$ cat src/rtl/shift_pkg.sv
// Shared definitions for the multi-cycle shift unit.
// Contents:
//   state_t     - sequencer FSM states (IDLE, SHIFT, DONE)
//   DIR_LEFT    - dir encoding for a left shift
//   DIR_RIGHT   - dir encoding for a right shift
//   SHIFT_LOGIC - arith encoding for a logical shift
//   SHIFT_ARITH - arith encoding for an arithmetic (sign-fill) shift
package shift_pkg;

    typedef enum logic [1:0] {
        IDLE  = 2'd0,
        SHIFT = 2'd1,
        DONE  = 2'd2
    } state_t;

    localparam logic DIR_LEFT    = 1'b0;
    localparam logic DIR_RIGHT   = 1'b1;
    localparam logic SHIFT_LOGIC = 1'b0;
    localparam logic SHIFT_ARITH = 1'b1;

endpackage

$ cat src/rtl/shift_one_step.sv
// Combinational single-position shifter reused every cycle by the sequencer.
// Ports:
//   data    - value to shift (N bits)
//   dir     - DIR_LEFT / DIR_RIGHT
//   arith   - SHIFT_ARITH fills with the sign bit on a right shift
//   shifted - data shifted by exactly one position
//   out_bit - the bit that falls off the end
module shift_one_step
    import shift_pkg::*;
#(
    parameter int N = 8
) (
    input  logic [N-1:0] data,
    input  logic         dir,
    input  logic         arith,
    output logic [N-1:0] shifted,
    output logic         out_bit
);

    // Left shifts always fill with zero; arith only matters for right
    // shifts, where it chooses between zero fill and sign replication.
    always_comb begin
        shifted = '0;
        out_bit = 1'b0;
        if (dir == DIR_LEFT) begin
            shifted = {data[N-2:0], 1'b0};
            out_bit = data[N-1];
        end else begin
            shifted = {((arith == SHIFT_ARITH) ? data[N-1] : 1'b0), data[N-1:1]};
            out_bit = data[0];
        end
    end

endmodule

$ cat src/rtl/shift_sequencer.sv
// Multi-cycle shift unit: captures an operand and shift amount, then applies
// one single-position shift per clock through shift_one_step.
// Ports:
//   clk, rst  - rising-edge clock, synchronous active-high reset
//   start     - request pulse, only looked at while idle
//   data_in   - operand (N bits), captured on accepted start
//   shamt     - shift amount (SHW bits), clamped to N
//   dir       - 0 left, 1 right
//   arith     - 1 arithmetic, 0 logical
//   busy      - high whenever the FSM is not idle
//   done      - one-cycle pulse, result valid
//   data_out  - shifted result, held until the next done
//   carry_out - last bit shifted out
//   zero      - data_out == 0
module shift_sequencer
    import shift_pkg::*;
#(
    parameter int N   = 8,
    parameter int SHW = $clog2(N) + 1
) (
    input  logic           clk,
    input  logic           rst,
    input  logic           start,
    input  logic [N-1:0]   data_in,
    input  logic [SHW-1:0] shamt,
    input  logic           dir,
    input  logic           arith,
    output logic           busy,
    output logic           done,
    output logic [N-1:0]   data_out,
    output logic           carry_out,
    output logic           zero
);

    state_t         state;
    logic [N-1:0]   work;
    logic           dir_q;
    logic           arith_q;
    logic [SHW-1:0] count;
    logic [SHW-1:0] shamt_eff;
    logic [N-1:0]   step_data;
    logic           step_bit;

    // Anything beyond N shifts gives the same result as N shifts, so the
    // amount is clamped before it ever reaches the counter.
    assign shamt_eff = (shamt > SHW'(N)) ? SHW'(N) : shamt;

    shift_one_step #(.N(N)) u_step (
        .data    (work),
        .dir     (dir_q),
        .arith   (arith_q),
        .shifted (step_data),
        .out_bit (step_bit)
    );

    // The result registers are only written on the edge that enters DONE,
    // so the previous result stays visible while a new operation runs.
    // carry_out therefore takes the bit from the final shift step only.
    always_ff @(posedge clk) begin
        if (rst) begin
            state     <= IDLE;
            busy      <= 1'b0;
            done      <= 1'b0;
            data_out  <= '0;
            carry_out <= 1'b0;
            zero      <= 1'b1;
            count     <= '0;
            work      <= '0;
            dir_q     <= DIR_LEFT;
            arith_q   <= SHIFT_LOGIC;
        end else begin
            done <= 1'b0;
            case (state)
                IDLE: begin
                    if (start) begin
                        work    <= data_in;
                        dir_q   <= dir;
                        arith_q <= arith;
                        count   <= shamt_eff;
                        busy    <= 1'b1;
                        if (shamt_eff == '0) begin
                            state     <= DONE;
                            done      <= 1'b1;
                            data_out  <= data_in;
                            carry_out <= 1'b0;
                            zero      <= (data_in == '0);
                        end else begin
                            state <= SHIFT;
                        end
                    end
                end
                SHIFT: begin
                    work  <= step_data;
                    count <= count - SHW'(1);
                    if (count == SHW'(1)) begin
                        state     <= DONE;
                        done      <= 1'b1;
                        data_out  <= step_data;
                        carry_out <= step_bit;
                        zero      <= (step_data == '0);
                    end
                end
                DONE: begin
                    state <= IDLE;
                    busy  <= 1'b0;
                end
                default: begin
                    state <= IDLE;
                    busy  <= 1'b0;
                end
            endcase
        end
    end

endmodule

$ cat config.mk
export PLATFORM = ihp-sg13g2
export DESIGN_NAME = shift_sequencer
export DESIGN_NICKNAME = d
export VERILOG_FILES = /design/src/rtl/shift_pkg.sv /design/src/rtl/shift_one_step.sv /design/src/rtl/shift_sequencer.sv
export SDC_FILE = /design/constraint.sdc
export NUM_CORES = 1
export LEC_CHECK = 0
export BUFFER_PORTS_ARGS = -buffer_cell sg13g2_buf_2
export CORE_MARGIN = 35
export CORE_UTILIZATION = 60
export DETAILED_ROUTE_END_ITERATION = 10
export PLACE_DENSITY = 0.91
export SYNTH_ARGS = -nofsm -noshare
export SYNTH_HDL_FRONTEND = slang
export SYNTH_SLANG_ARGS = --single-unit
$ cat constraint.sdc
create_clock -name clk -period 2 [get_ports clk]
set_input_delay 0.1 -clock clk [delete_from_list [all_inputs] [get_ports clk]]
set_output_delay 0.1 -clock clk [all_outputs]
set_load 0.02 [all_outputs]
Yosys cells after proc, flatten, opt, wreduce, memory -nomap -nowiden. Cells that the tools add are included.

Register bits: 28. Bits of input ports: 17. Output and inout port bits: 12. Word-level logic and storage cells: 58.

Add/subtract/negate cells: 1. Order comparisons: 1. Equal/unequal tests: 5. Multiplexer cells: 30. Bitwise logic cells: 1. Reduce and logical (&&, ||, !) cells: 10.

Operators by type and width (number): $mux W8 (5); $pmux W8 S2 (2); $logic_not A8 Y1 (2); $mux W1 (12); $mux W4 (2); $pmux W1 S2 (4); $pmux W4 S2 (1); $reduce_and A2 Y1 (4); $mux W2 (3); $ne A2 B2 Y1 const B (3); $eq A4 B1 Y1 const B (1); $gt A4 B4 Y1 const B (1); $logic_not A4 Y1 (1); $pmux W2 S2 (1); $reduce_and A4 Y1 (1); $sub A4 B1 Y4 const B (1); $eq A2 B1 Y1 const B (1); $logic_not A2 Y1 (1); $reduce_bool A2 Y1 (1); $not A1 Y1 (1).

Depth between registers and ports, before layout. Gate-level depths: netlist of the first run.

Depth in word-level cells: 6. Depth in mapped cells: 6. Gate-level depth less buffers: 5.

Hierarchy. A second synthesis of the first run with hierarchy kept.

Cell total of the unflattened synthesis: 177. Area total of the unflattened synthesis: 2919.4 um^2.

Modules (own cells, without submodules): shift_sequencer (times used 1, cells each 165, area each 2714.3 um^2, seq. area each 1371.7 um^2); shift_one_step (times used 1, cells each 12, area each 205.0 um^2, seq. area each 0.0 um^2).

Least setup slack after synthesis of the first run. OpenSTA, ideal clock, no wires.

Path type: reg2reg. From: register state[0]. To: register zero. Setup time: 127 ps. Arrival time: 820 ps. Data required time: 1873 ps. Slack: 1053 ps. Stages on the path, launching flop included: 7. Path buffers: 1. Period minus slack after synthesis: 947 ps. Path through: dfrbpq_1 nor2b_2 buf_8 nand3_1 nor4_2 nor3_2 o21ai_1.

Longest elaborated chain between the ends: 3. Elaborated cells between the ends (all ways): 8. Those cells by class: eq/ne: 4; mux: 1; reduce/logical: 3.

Ends and longest elaborated chain: start: declaration (line shift_sequencer.sv:35) `state_t state;`; start signal: assignment (line shift_sequencer.sv:61) `state <= IDLE;`; start signal: assignment (line shift_sequencer.sv:82) `state <= DONE;`; start signal: assignment (line shift_sequencer.sv:88) `state <= SHIFT;`; $eq A2 B1 Y1 / $logic_not A2 Y1 (equally long branches) (line shift_sequencer.sv:73) `case (state)`; $ne A2 B2 Y1 (no source line) / $reduce_bool A2 Y1 (equally long branches); $reduce_and A4 Y1 (no source line); end signal: assignment (line shift_sequencer.sv:86) `zero <= (data_in == '0);`; end signal: assignment (line shift_sequencer.sv:100) `zero <= (step_data == '0);`; end: declaration (line shift_sequencer.sv:32) `output logic zero`.

Several ways; a longest one is shown, not always the timed one. A chain may end at the register's enable or synchronous reset.

Worst setup path in the final report of the first run.
From: register state[0]. To: register data_out[5].

Longest elaborated chain between the ends: 3. Elaborated cells between the ends (all ways): 8. Those cells by class: eq/ne: 4; mux: 1; reduce/logical: 3.

Ends and longest elaborated chain: $eq A2 B1 Y1 / $logic_not A2 Y1 (equally long branches) (line shift_sequencer.sv:73); $ne A2 B2 Y1 (no source line) / $reduce_bool A2 Y1 (equally long branches); $reduce_and A4 Y1 (no source line); end signal: assignment (line shift_sequencer.sv:84) `data_out <= data_in;`; end signal: assignment (line shift_sequencer.sv:98) `data_out <= step_data;`; end: declaration (line shift_sequencer.sv:30) `output logic [N-1:0] data_out,`.

Several ways; a longest one is shown, not always the timed one.

==> results of run 1 <==
[power by group through the flow]
stage / combinational (mW) / clock (mW) / sequential, mW
floorplan: 0.118 / 0 / 0.834
global placement: 0.160 / 0 / 0.836
detailed placement: 0.163 / 0 / 0.837
CTS: 0.164 / 0.161 / 0.821
global route: 0.183 / 0.172 / 0.824
finish: 0.165 / 0.155 / 0.822
[flip-flops by register name (all words and copies together) (netlist names)]
| signal | cells |
|---|---|
| data_out | 8 |
| work | 8 |
| count | 4 |
| state | 2 |
| arith_q | 1 |
| busy | 1 |
| carry_out | 1 |
| dir_q | 1 |
| done | 1 |
| zero | 1 |
[worst max-delay path, stage by stage, from the launching register on]
cell and delay (ns):
dfrbpq_1 0.26, nor2b_2 0.16, buf_1 0.18, a22oi_1 0.21
buf_1 0.19, nand2b_1 0.13, a21oi_2 0.07
[layout make-up]
class                           count  share of cell area [%]
Inverter                            7                   1.309
Sequential cell                    28                   41.22
Clock buffer                        5                   1.363
Timing Repair Buffer               40                   10.25
Tie cell                           28                   6.107
Multi-Input combinational cell    140                   39.75
[Yosys cell counts, types with 2 or more instances]
library cell,instances
buf_2,4
nor2b_2,2
nor2_1,17
a221oi_1,2
and2_1,10
nand3_1,3
a21o_1,2
buf_1,5
nor4_2,3
a21oi_1,19
dfrbpq_1,28
nor3_1,5
nor3_2,2
inv_1,6
a22oi_1,3
nand2_1,32
o21ai_1,14
a21oi_2,6
nand2b_1,12
nor2b_1,2
[cell usage in the layout, fill, tap and decap left out, types with 5 or more instances in the layout]
cell      instances
nand2b_1         12
o21ai_1          14
buf_1            12
buf_2            33
dfrbpq_1         28
nor3_1            5
nand2_1          32
nor2_1           17
a21oi_1          19
tiehi            28
a21oi_2           6
and2_1           10
inv_1             6
[path summary, 6_finish.rpt]
check	from	end	depth (start not counted)
min	rst	data_out[0]	2
max	state[0]	data_out[5]	6
min reg2reg	data_out[4]	data_out[4]	2
max reg2reg	state[0]	data_out[5]	6
[stage by stage]
stage | hold slack (ns) | cell area, µm² | utilization (%) | std cells | worst slack [ns]
global placement | 0.2483 | 3282 | 74.41 | 243 | 0.7984
floorplan | 0.2187 | 3052 | - | 214 | 1.053
detailed placement | 0.2506 | 3282 | 74.41 | 243 | 0.7415
finish | 0.03738 | 3328 | 75.44 | 248 | 0.6726
global route | 0.01932 | 3328 | 75.44 | 248 | 0.6163
CTS | 0.02866 | 3328 | 75.44 | 248 | 0.7079
[cells by family (layout without fill, tap and decap cells)]
logic type	Yosys count	after routing	synth area share [%]
compound gates	46	46	16.58
buf+inv	18	52	5.400
flops	28	28	48.03
mux	1	1	0.6353
other cells	1	28	0.2541
simple gates	93	93	29.10
[routing by layer]
layer | up-vias | track usage (%)
Metal1 | 747 | -
Metal2 | 592 | 8.753
Metal3 | 28 | 6.913
Metal4 | 0 | 0
Metal5 | - | 0
==> metrics.txt, run 1 <==
status completed; total gr overflow 0; antenna diode count 0; Sink Count 28; number of CTS-inserted buffers 5; Worst Tran Pin Value roughly 0.29 ns; share of layout cells above drive strength 1 19.35%; PortBufs 28; Antenna Nets Post-Route 0; Final Skew between 0.01 and 0.015 ns; die area 19320 µm²; Tmin final between 1 and 1.5 ns; LEAKAGE around 80 nW; PD cells 343.0 nW/µm²; 1st-pass router iterations 4; dominant synthesized flop cell dfrbpq_1; Overall Global Routing Usage roughly 3.9%; Final Max Tran Viols 0; FILL cells 232; Flop pwr share 72.0%; DR vias ~1400; H-tree depth 2; Tap Cells 0; post-synth top area cell dfrbpq_1; PostCTS Resize Cnt 0; Sum Neg Setup Slack 0 ns; NetSw roughly 230 µW; hold buffer count at cts 0; dpl hpwl 4627 µm; area delta synth->final 16.52%; final wirelength 5611 µm; Max Fclk about 750 MHz; vias per inst 5.512; FF+latch count, synth 28; I/O pin count 29; WL Metal3 approximately 2600 µm; max-fanout violation count 0; synth top area cells dfrbpq_1, nand2_1, a21oi_1; Chip Height 139.0 µm; RD Place Congestion a little under 0.5; combinational share of power 14.5%; Metal4 Wirelength 127 µm; Clk pwr share 13.6%; first-pass GRT wire length 8553 µm; Post-Synthesis Cells 187; largest net degree at the start of global routing 9; Int Power 913.6 µW; RSZ-0062 raised after global routing false; Worst Hold Class in -> reg; DRC 0; CTS tree built; Mapped Area 2856 µm²; Initial Util 64.75%; Worst-Skew Late Latency roughly 0.21 ns; vias in the first global route ~1400; Overall Power 1.141 mW; FP Rows 17; WS Path Type reg -> reg; core area 4411 µm²; sequential cell area around 1400 µm²; Critical Path RT approximately 2.1 ns; worst vdd ir 2.636 mV; CP Max Fanout 8; startpoint type of the worst setup path register; CTS root buffer buf_2; Period Utilization, post-route 66.37%; # setup viols final 0; r2r setup slk 0.67 ns; Post-CTS Setup Bufs 0; die extent in x ~140 µm; post-synth cell types 30; WP data arrival 1.41 ns; Sw Ratio 19.95%; layout net count ~270; DR top layer Metal4; Clock Tree Buf Depth 2; post-synthesis average cell area about 15 µm²; WL per Instance 22.63 µm; post-synth top area share around half; Crit. End Element register; Yosys warnings 1; max_slew headroom about nine tenths; endpoints failing hold 0; DR iter-0 viols 55; register area share after synthesis 48.03%; Clock Pin Slew Worst Setup and Hold Paths 0.08 ns; Multi-input gate area 1323 µm²; initial antenna violation count 0; Metal2 Wirelength ~2900 µm; max_cap viols 0
No activity file was read; power rests on OpenSTA's default activity.
==> run 2, diff against run 1 <==
Settings changed: ABC_AREA from default to 1, CORE_ASPECT_RATIO from default to 0.8, CORE_UTILIZATION 60 to 56, PLACE_DENSITY 0.91 to 0.86.
Clock period 2 ns to 1.3 ns, I/O delays scaled along.
==> metrics.txt, run 2 <==
PortBufs 28 (unchanged); Max Fclk 852.5 MHz (+13%); Critical Path RT 1.39 ns (-0.69 ns); I/O pin count 29 (unchanged); Overall Power 2.004 mW (+76%); WS Path Type reg -> reg; Sink Count 28 (unchanged); Clock Tree Buf Depth 2 (unchanged); post-synth cell types 22 (-27%); slowest CP cell dfrbpq_1; die extent in x 149.1 µm (+7.2%); Crit. End Element register; Clock Pin Slew Worst Setup and Hold Paths 0.05 ns (-0.03 ns); max-fanout violation count 0 (unchanged); worst r2r path cells 7 (+1); Largest regs data_out: 8 flops, work: 8 flops, count: 4 flops; Yosys warnings 1 (unchanged); CP Max Fanout 8 (unchanged); NetSw 442.3 µW (+94%); Post-Synthesis Cells 198 (+5.9%); WP data arrival 1.26 ns (-0.15 ns); Reg2Reg Launch Point state[0]; Sw Ratio 22.07% (+2.1 points); core area 4463 µm² (+1.2%); CP Cell Sequence o21ai_1 -> inv_2 -> buf_2 -> nand3_1 -> buf_1 -> a21oi_1 -> nand2_1; worst vdd ir 4.141 mV (+57%); final wirelength 5698 µm (+1.6%); FF+latch count, synth 28 (unchanged); WL per Instance 21.67 µm (-4.2%); Flop pwr share 65.6% (-6.4 points); CTS root buffer buf_4; Multi-input gate area 1227 µm² (-7.3%); register area share after synthesis 49.00% (+0.96 points); post-synth top area cell dfrbpq_1; combinational share of power 18.6% (+4.1 points); critical path depth in cells 7 (+1); RR Endpoint zero; layout net count 282 (+5.6%); most frequent cells in the layout nand2_1, buf_2, dfrbpq_1, tiehi, nor2_1; Post-Layout Cell Count 263 (+6.0%); CTS tree built; antenna diode count 0 (unchanged); Worst-Skew Late Latency 0.20 ns (about the same); placed cell count 256 (+5.3%); RSZ-0062 raised after global routing false; startpoint type of the worst setup path register; die area 19860 µm² (+2.8%); first-pass GRT wire length 8496 µm (-0.67%); Worst path max stage delay 0.22 ns (-0.04 ns); Period Utilization, post-route 90.23% (+24 points); vias in the first global route 1409 (+2.2%); Mapped Area 2800 µm² (-2.0%); synth cell count leaders nand2_1, dfrbpq_1, nor2_1, a21oi_1, o21ai_1; Buf+Inv Stages, Crit Path 3 (+1); FP Rows 15 (-2); 1st-pass router iterations 4 (unchanged); DR iter-0 viols 126 (+130%); most common cell after layout, fill and taps aside nand2_1; synth top area cells dfrbpq_1, nand2_1, a21oi_1; sequential cell area 1372 µm² (unchanged); # setup viols final 0 (unchanged); r2r setup slk 0.13 ns (-0.55 ns); Final Skew 0.001750 ns (-0.008913 ns); Chip Height 133.2 µm (-4.1%); Final Util 74.59% (-0.85 points); DRC 0 (unchanged); status completed; Initial Util 62.72% (-2.0 points); PD cells 602.0 nW/µm² (+76%); Tmin final 1.173 ns (-0.1544 ns); Antenna Nets Post-Route 0 (unchanged); Worst Hold Class in -> reg; share of layout cells above drive strength 1 16.73% (-2.6 points); Final Max Tran Viols 0 (unchanged); total gr overflow 0 (unchanged); Worst Tran Pin Value 0.2597 ns (-0.02569 ns); cell family with most CP delay buffers and inverters; initial antenna violation count 0 (unchanged); RD Place Congestion 0.5000 (+0.83%); Sum Neg Setup Slack 0 ns (unchanged); largest net degree at the start of global routing 9 (unchanged); hold endpoint arith_q; vias per inst 5.319 (-3.5%); DR vias 1399 (+2.3%); Clk pwr share 15.7% (+2.1 points); top-count cell post-synth nand2_1; H-tree depth 2 (unchanged); max_slew headroom 89.64% (+1.0 points); Int Power 1.562 mW (+71%); dominant synthesized flop cell dfrbpq_1; area delta synth->final 18.92%; LEAKAGE 84.90 nW (+8.1%); max_cap viols 0 (unchanged); FILL cells 219 (-5.6%); Overall Global Routing Usage 3.862% (-0.014 points); number of CTS-inserted buffers 5 (unchanged); Worst Setup SP state[0]; pre-CTS setup slack 0.1054 ns (-0.6361 ns); Hold Path Depth 3 (+1); post-synthesis average cell area 14.14 µm² (-7.4%); post-synth top area share 49.00% (+0.96 points); worst hold start arith; Tap Cells 0 (unchanged); endpoints failing hold 0 (unchanged); dpl hpwl 4717 µm (+2.0%); final worst-path setup slack 0.1270 ns (-0.5456 ns)
-- run 2: cell count changes after synthesis, sizes merged, moves of 2 or more --
cell    change
nand2b      -8
inv        +10
a21o        -2
o21ai       +7
and2       -11
a221oi      -2
buf         -2
nand2      +11
nor4        -3
nor2b       +4
nor2        +9
-- run 2: area by class of cell --
class,instances,area share (%)
repair buffers,42,10.74
multi-input cells,143,36.84
flip-flops and latches,28,41.20
inverters,17,2.943
clock buffers,5,2.180
tie cells,28,6.104
-- run 2: metal layers --
metal	track usage (%)	part of all wire, %	vias to the layer above	wire [µm]
Metal1	-	-	768	-
Metal2	8.717	50	601	2848
Metal3	6.893	47	30	2692
Metal4	0	2.8	0	157
Metal5	0	0	-	0
-- run 2: cells by family (layout without fill, tap and decap cells) --
| kind of cell | count (synthesis) | count (layout) | share of synthesized area, % |
|---|---|---|---|
| compound gates | 48 | 48 | 15.68 |
| other cells | 1 | 28 | 0.2592 |
| xor+xnor | 1 | 1 | 0.5185 |
| simple gates | 94 | 94 | 27.61 |
| flops | 28 | 28 | 49.00 |
| buf+inv | 26 | 64 | 6.935 |
-- run 2: timing repair --
item | 4_1_cts | 5_1_grt
setup buffers | 0 | 2
gates resized for setup | 0 | 0
endpoints found under the setup margin | 0 | 2
hold buffers | 0 | 0
-- run 2: power by group through the flow --
stage | clock network (mW) | registers [mW] | logic [mW]
3_3_place_gp | 0 | 1.33 | 0.358
2_1_floorplan | 0 | 1.34 | 0.246
5_1_grt | 0.351 | 1.32 | 0.414
4_1_cts | 0.324 | 1.32 | 0.370
6_report | 0.315 | 1.32 | 0.373
3_5_place_dp | 0 | 1.33 | 0.367
-- run 2: how the worst max path moves through the flow --
stage	end	slack [ns]
4_1_cts	data_out[5]	0.1
3_5_place_dp	data_out[5]	0.11
3_3_place_gp	zero	0.19
5_1_grt	data_out[3]	0.03
2_1_floorplan	data_out[4]	0.45
6_report	zero	0.13
-- run 2: worst register-to-register path: stages (launching register included) --
cell      delay (ns)
dfrbpq_1        0.22
o21ai_1         0.13
inv_2           0.11
buf_2           0.15
nand3_1         0.14
buf_1           0.15
a21oi_1         0.08
nand2_1         0.07
-- run 2: through the flow --
step           area [µm²]  hold WS [ns]
2_1_floorplan        2996        0.1213
5_1_grt              3329       0.02038
3_5_place_dp         3242        0.2343
4_1_cts              3315       0.01762
6_report             3329       0.02354
3_3_place_gp         3242        0.2349
==> run 3, diff against run 2 <==
Settings changed: CORE_UTILIZATION 56 to 57, HOLD_SLACK_MARGIN from default to 0.08, SYNTH_HIERARCHICAL from default to 1, TNS_END_PERCENT from default to 20.
==> metrics.txt, run 3 <==
status completed; post-synth top area share 44.60% (-4.4 points); Critical Path End data_out[3]; initial antenna violation count 0 (unchanged); Tap Cells 0 (unchanged); Final Skew 0.006391 ns (+0.004641 ns); Post-Synthesis Cells 226 (+14%); Buf+Inv Stages, Crit Path 4 (+1); most frequent cells in the layout nand2_1, dfrbpq_1, tiehi, buf_2, o21ai_1; Overall Global Routing Usage 3.624% (-0.24 points); CP Max Fanout 7 (-1); Worst path max stage delay 0.36 ns (+0.14 ns); Worst Setup SP shamt[1]; die area 20640 µm² (+3.9%); Critical Path RT 1.38 ns (about the same); Clock Pin Slew Worst Setup and Hold Paths 0.05 ns (about the same); final wirelength 5488 µm (-3.7%); PortBufs 28 (unchanged); Tmin final 1.141 ns (-0.03245 ns); cell mode on critical path nand2_1; Final Util 72.59% (-2.0 points); RD Place Congestion 0.4887 (-2.3%); Worst Tran Pin Value 0.1931 ns (-0.06657 ns); vias in the first global route 1494 (+6.0%); max_cap viols 0 (unchanged); Final Max Tran Viols 0 (unchanged); WP data arrival 1.22 ns (-0.04 ns); synth cell count leaders nand2_1, dfrbpq_1, o21ai_1, inv_1, a21oi_1; dominant synthesized flop cell dfrbpq_1; Mapped Area 3075 µm² (+9.9%); Metal2 Wirelength 3041 µm (+6.8%); # setup viols final 0 (unchanged); total gr overflow 0 (unchanged); share of layout cells above drive strength 1 15.59% (-1.1 points); endpoints failing hold 0 (unchanged); CTS tree built; max-fanout violation count 0 (unchanged); PostCTS Resize Cnt 0 (unchanged); most common cell after layout, fill and taps aside nand2_1; worst r2r path cells 8 (+1); Worst-Skew Late Latency 0.20 ns (about the same); Flop pwr share 67.2% (+1.6 points); dpl hpwl 4483 µm (-5.0%); critical path depth in cells 10 (+3); largest net degree at the start of global routing 9 (unchanged); WL per Instance 18.60 µm (-14%); Worst Hold Class in -> reg; register area share after synthesis 44.60% (-4.4 points); synth top area cells dfrbpq_1, nand2_1, o21ai_1; Post-CTS Setup Bufs 0 (unchanged); layout net count 314 (+11%); 1st-pass router iterations 4 (unchanged); Largest regs data_out: 8 flops, work: 8 flops, count: 4 flops; FF+latch count, synth 28 (unchanged); Sum Neg Setup Slack 0 ns (unchanged); DRC 0 (unchanged); post-synthesis average cell area 13.61 µm² (-3.8%); Period Utilization, post-route 87.74% (-2.5 points); Max Fclk 876.8 MHz (+2.8%); DR iter-0 viols 55 (-56%); DR vias 1503 (+7.4%); RR Endpoint data_out[3]; H-tree depth 2 (unchanged); first-pass GRT wire length 8560 µm (+0.75%); Clk pwr share 16.3% (+0.6 points); combinational share of power 16.5% (-2.1 points); Reg2Reg Launch Point state[0]; Crit. End Element register; Int Power 1.517 mW (-2.9%); top-count cell post-synth nand2_1; Chip Height 135.7 µm (+1.8%); post-synth cell types 23 (+4.5%); RSZ-0062 raised after global routing false; startpoint type of the worst setup path input port; CP Cell Sequence dlygate4sd3_1 -> buf_2 -> nor2_1 -> nand2_1 -> nor2_2 -> inv_2 -> nand2_2 -> buf_1 -> nand2_1 -> nor2b_1; post-synth top area cell dfrbpq_1; area delta synth->final 17.17%; NetSw 393.4 µW (-11%); Initial Util 61.95% (-0.77 points); cell family with most CP delay buffers and inverters; worst vdd ir 4.101 mV (-0.99%); Sink Count 28 (unchanged); core area 4964 µm² (+11%); die extent in x 152.1 µm (+2.1%); antenna diode count 0 (unchanged); WL Metal3 2361 µm (-12%); Metal4 Wirelength 78 µm (-50%); LEAKAGE 101.1 nW (+19%); slowest CP cell dlygate4sd3_1; I/O pin count 29 (unchanged); WS Path Type in -> reg; vias per inst 5.095 (-4.2%); Clock Tree Buf Depth 2 (unchanged); PD cells 530.2 nW/µm² (-12%); max_slew headroom 92.30% (+2.7 points); r2r setup slk 0.19 ns (+0.06 ns); Sw Ratio 20.59% (-1.5 points); CTS root buffer buf_4; number of CTS-inserted buffers 5 (unchanged); Antenna Nets Post-Route 0 (unchanged); FP Rows 16 (+1); Yosys warnings 4 (+3)
## run 3: cell count changes after synthesis, moves of 4 or more
cell,previous run,this run
nand2b_1,4,9
inv_1,14,25
nand2_1,42,46
nand3_1,4,12
nor3_2,5,0
nor2_1,26,19
o21ai_1,21,26
nor2_2,0,4
## run 3: area by class of cell
| type | count | area (µm²) |
|---|---|---|
| multi-input combinational | 158 | 1343 |
| fill | 261 | 1361 |
| tie | 28 | 203.2 |
| sequential | 28 | 1372 |
| clock buffer | 5 | 72.58 |
| inverter | 29 | 168.7 |
| timing repair buffer | 47 | 444.5 |
## run 3: kinds of logic after synthesis
group	count (synthesis)	synth area share, %
simple gates	105	27.55
buf+inv	39	11.50
other cells	1	0.2360
xor+xnor	1	0.4720
compound gates	52	15.63
flops	28	44.60
## run 3: through the flow
stage	instances	cell area [µm²]	setup slack [ns]	hold slack, ns	total power [mW]
2_1_floorplan	253	3271	0.4156	0.1177	1.532
3_3_place_gp	286	3466	0.2865	0.2285	1.596
3_5_place_dp	286	3466	0.2268	0.2275	1.603
5_1_grt	295	3603	0.08907	0.09928	1.990
6_report	295	3603	0.1594	0.08874	1.911
4_1_cts	294	3587	0.1952	0.08149	1.916
## run 3: power by group through the flow
stage	clock [mW]	sequential [mW]	combinational, mW
2_1_floorplan	0	1.30	0.228
3_3_place_gp	0	1.30	0.299
3_5_place_dp	0	1.30	0.304
4_1_cts	0.322	1.28	0.311
5_1_grt	0.350	1.29	0.352
6_report	0.312	1.28	0.314
## run 3: worst min-delay path by stage
| stage | from | to | slack, ns | cells past startpoint |
|---|---|---|---|---|
| 4_1_cts | shamt[2] | count[2] | 0.08 | 3 |
| 5_1_grt | shamt[0] | count[0] | 0.1 | 3 |
| 3_3_place_gp | rst | state[0] | 0.23 | 2 |
| 3_5_place_dp | rst | count[3] | 0.23 | 2 |
| 6_report | shamt[2] | count[2] | 0.09 | 3 |
| 2_1_floorplan | rst | busy | 0.12 | 1 |
## run 3: per-layer routing
| metal | track usage (%) | share of wire (%) | up-vias |
|---|---|---|---|
| Metal5 | 0 | 0.11 | - |
| Metal2 | 9.031 | 55 | 618 |
| Metal4 | 0 | 1.4 | 2 |
| Metal1 | - | - | 853 |
| Metal3 | 5.858 | 43 | 30 |
## run 3: worst register-to-register path, stage by stage, from the launching register on
cell and delay (ns):
dfrbpq_1 0.23, inv_2 0.05, nor2_2 0.11, nand3_1 0.14, buf_1 0.15, buf_1 0.13
nand3_1 0.06, nand2_1 0.05, nor2b_1 0.07
## run 3: what timing repair did
action / CTS / global route
hold buffers: 3 / 1
endpoints found under the hold margin: 7 / 1
endpoints found under the setup margin: 0 / 0
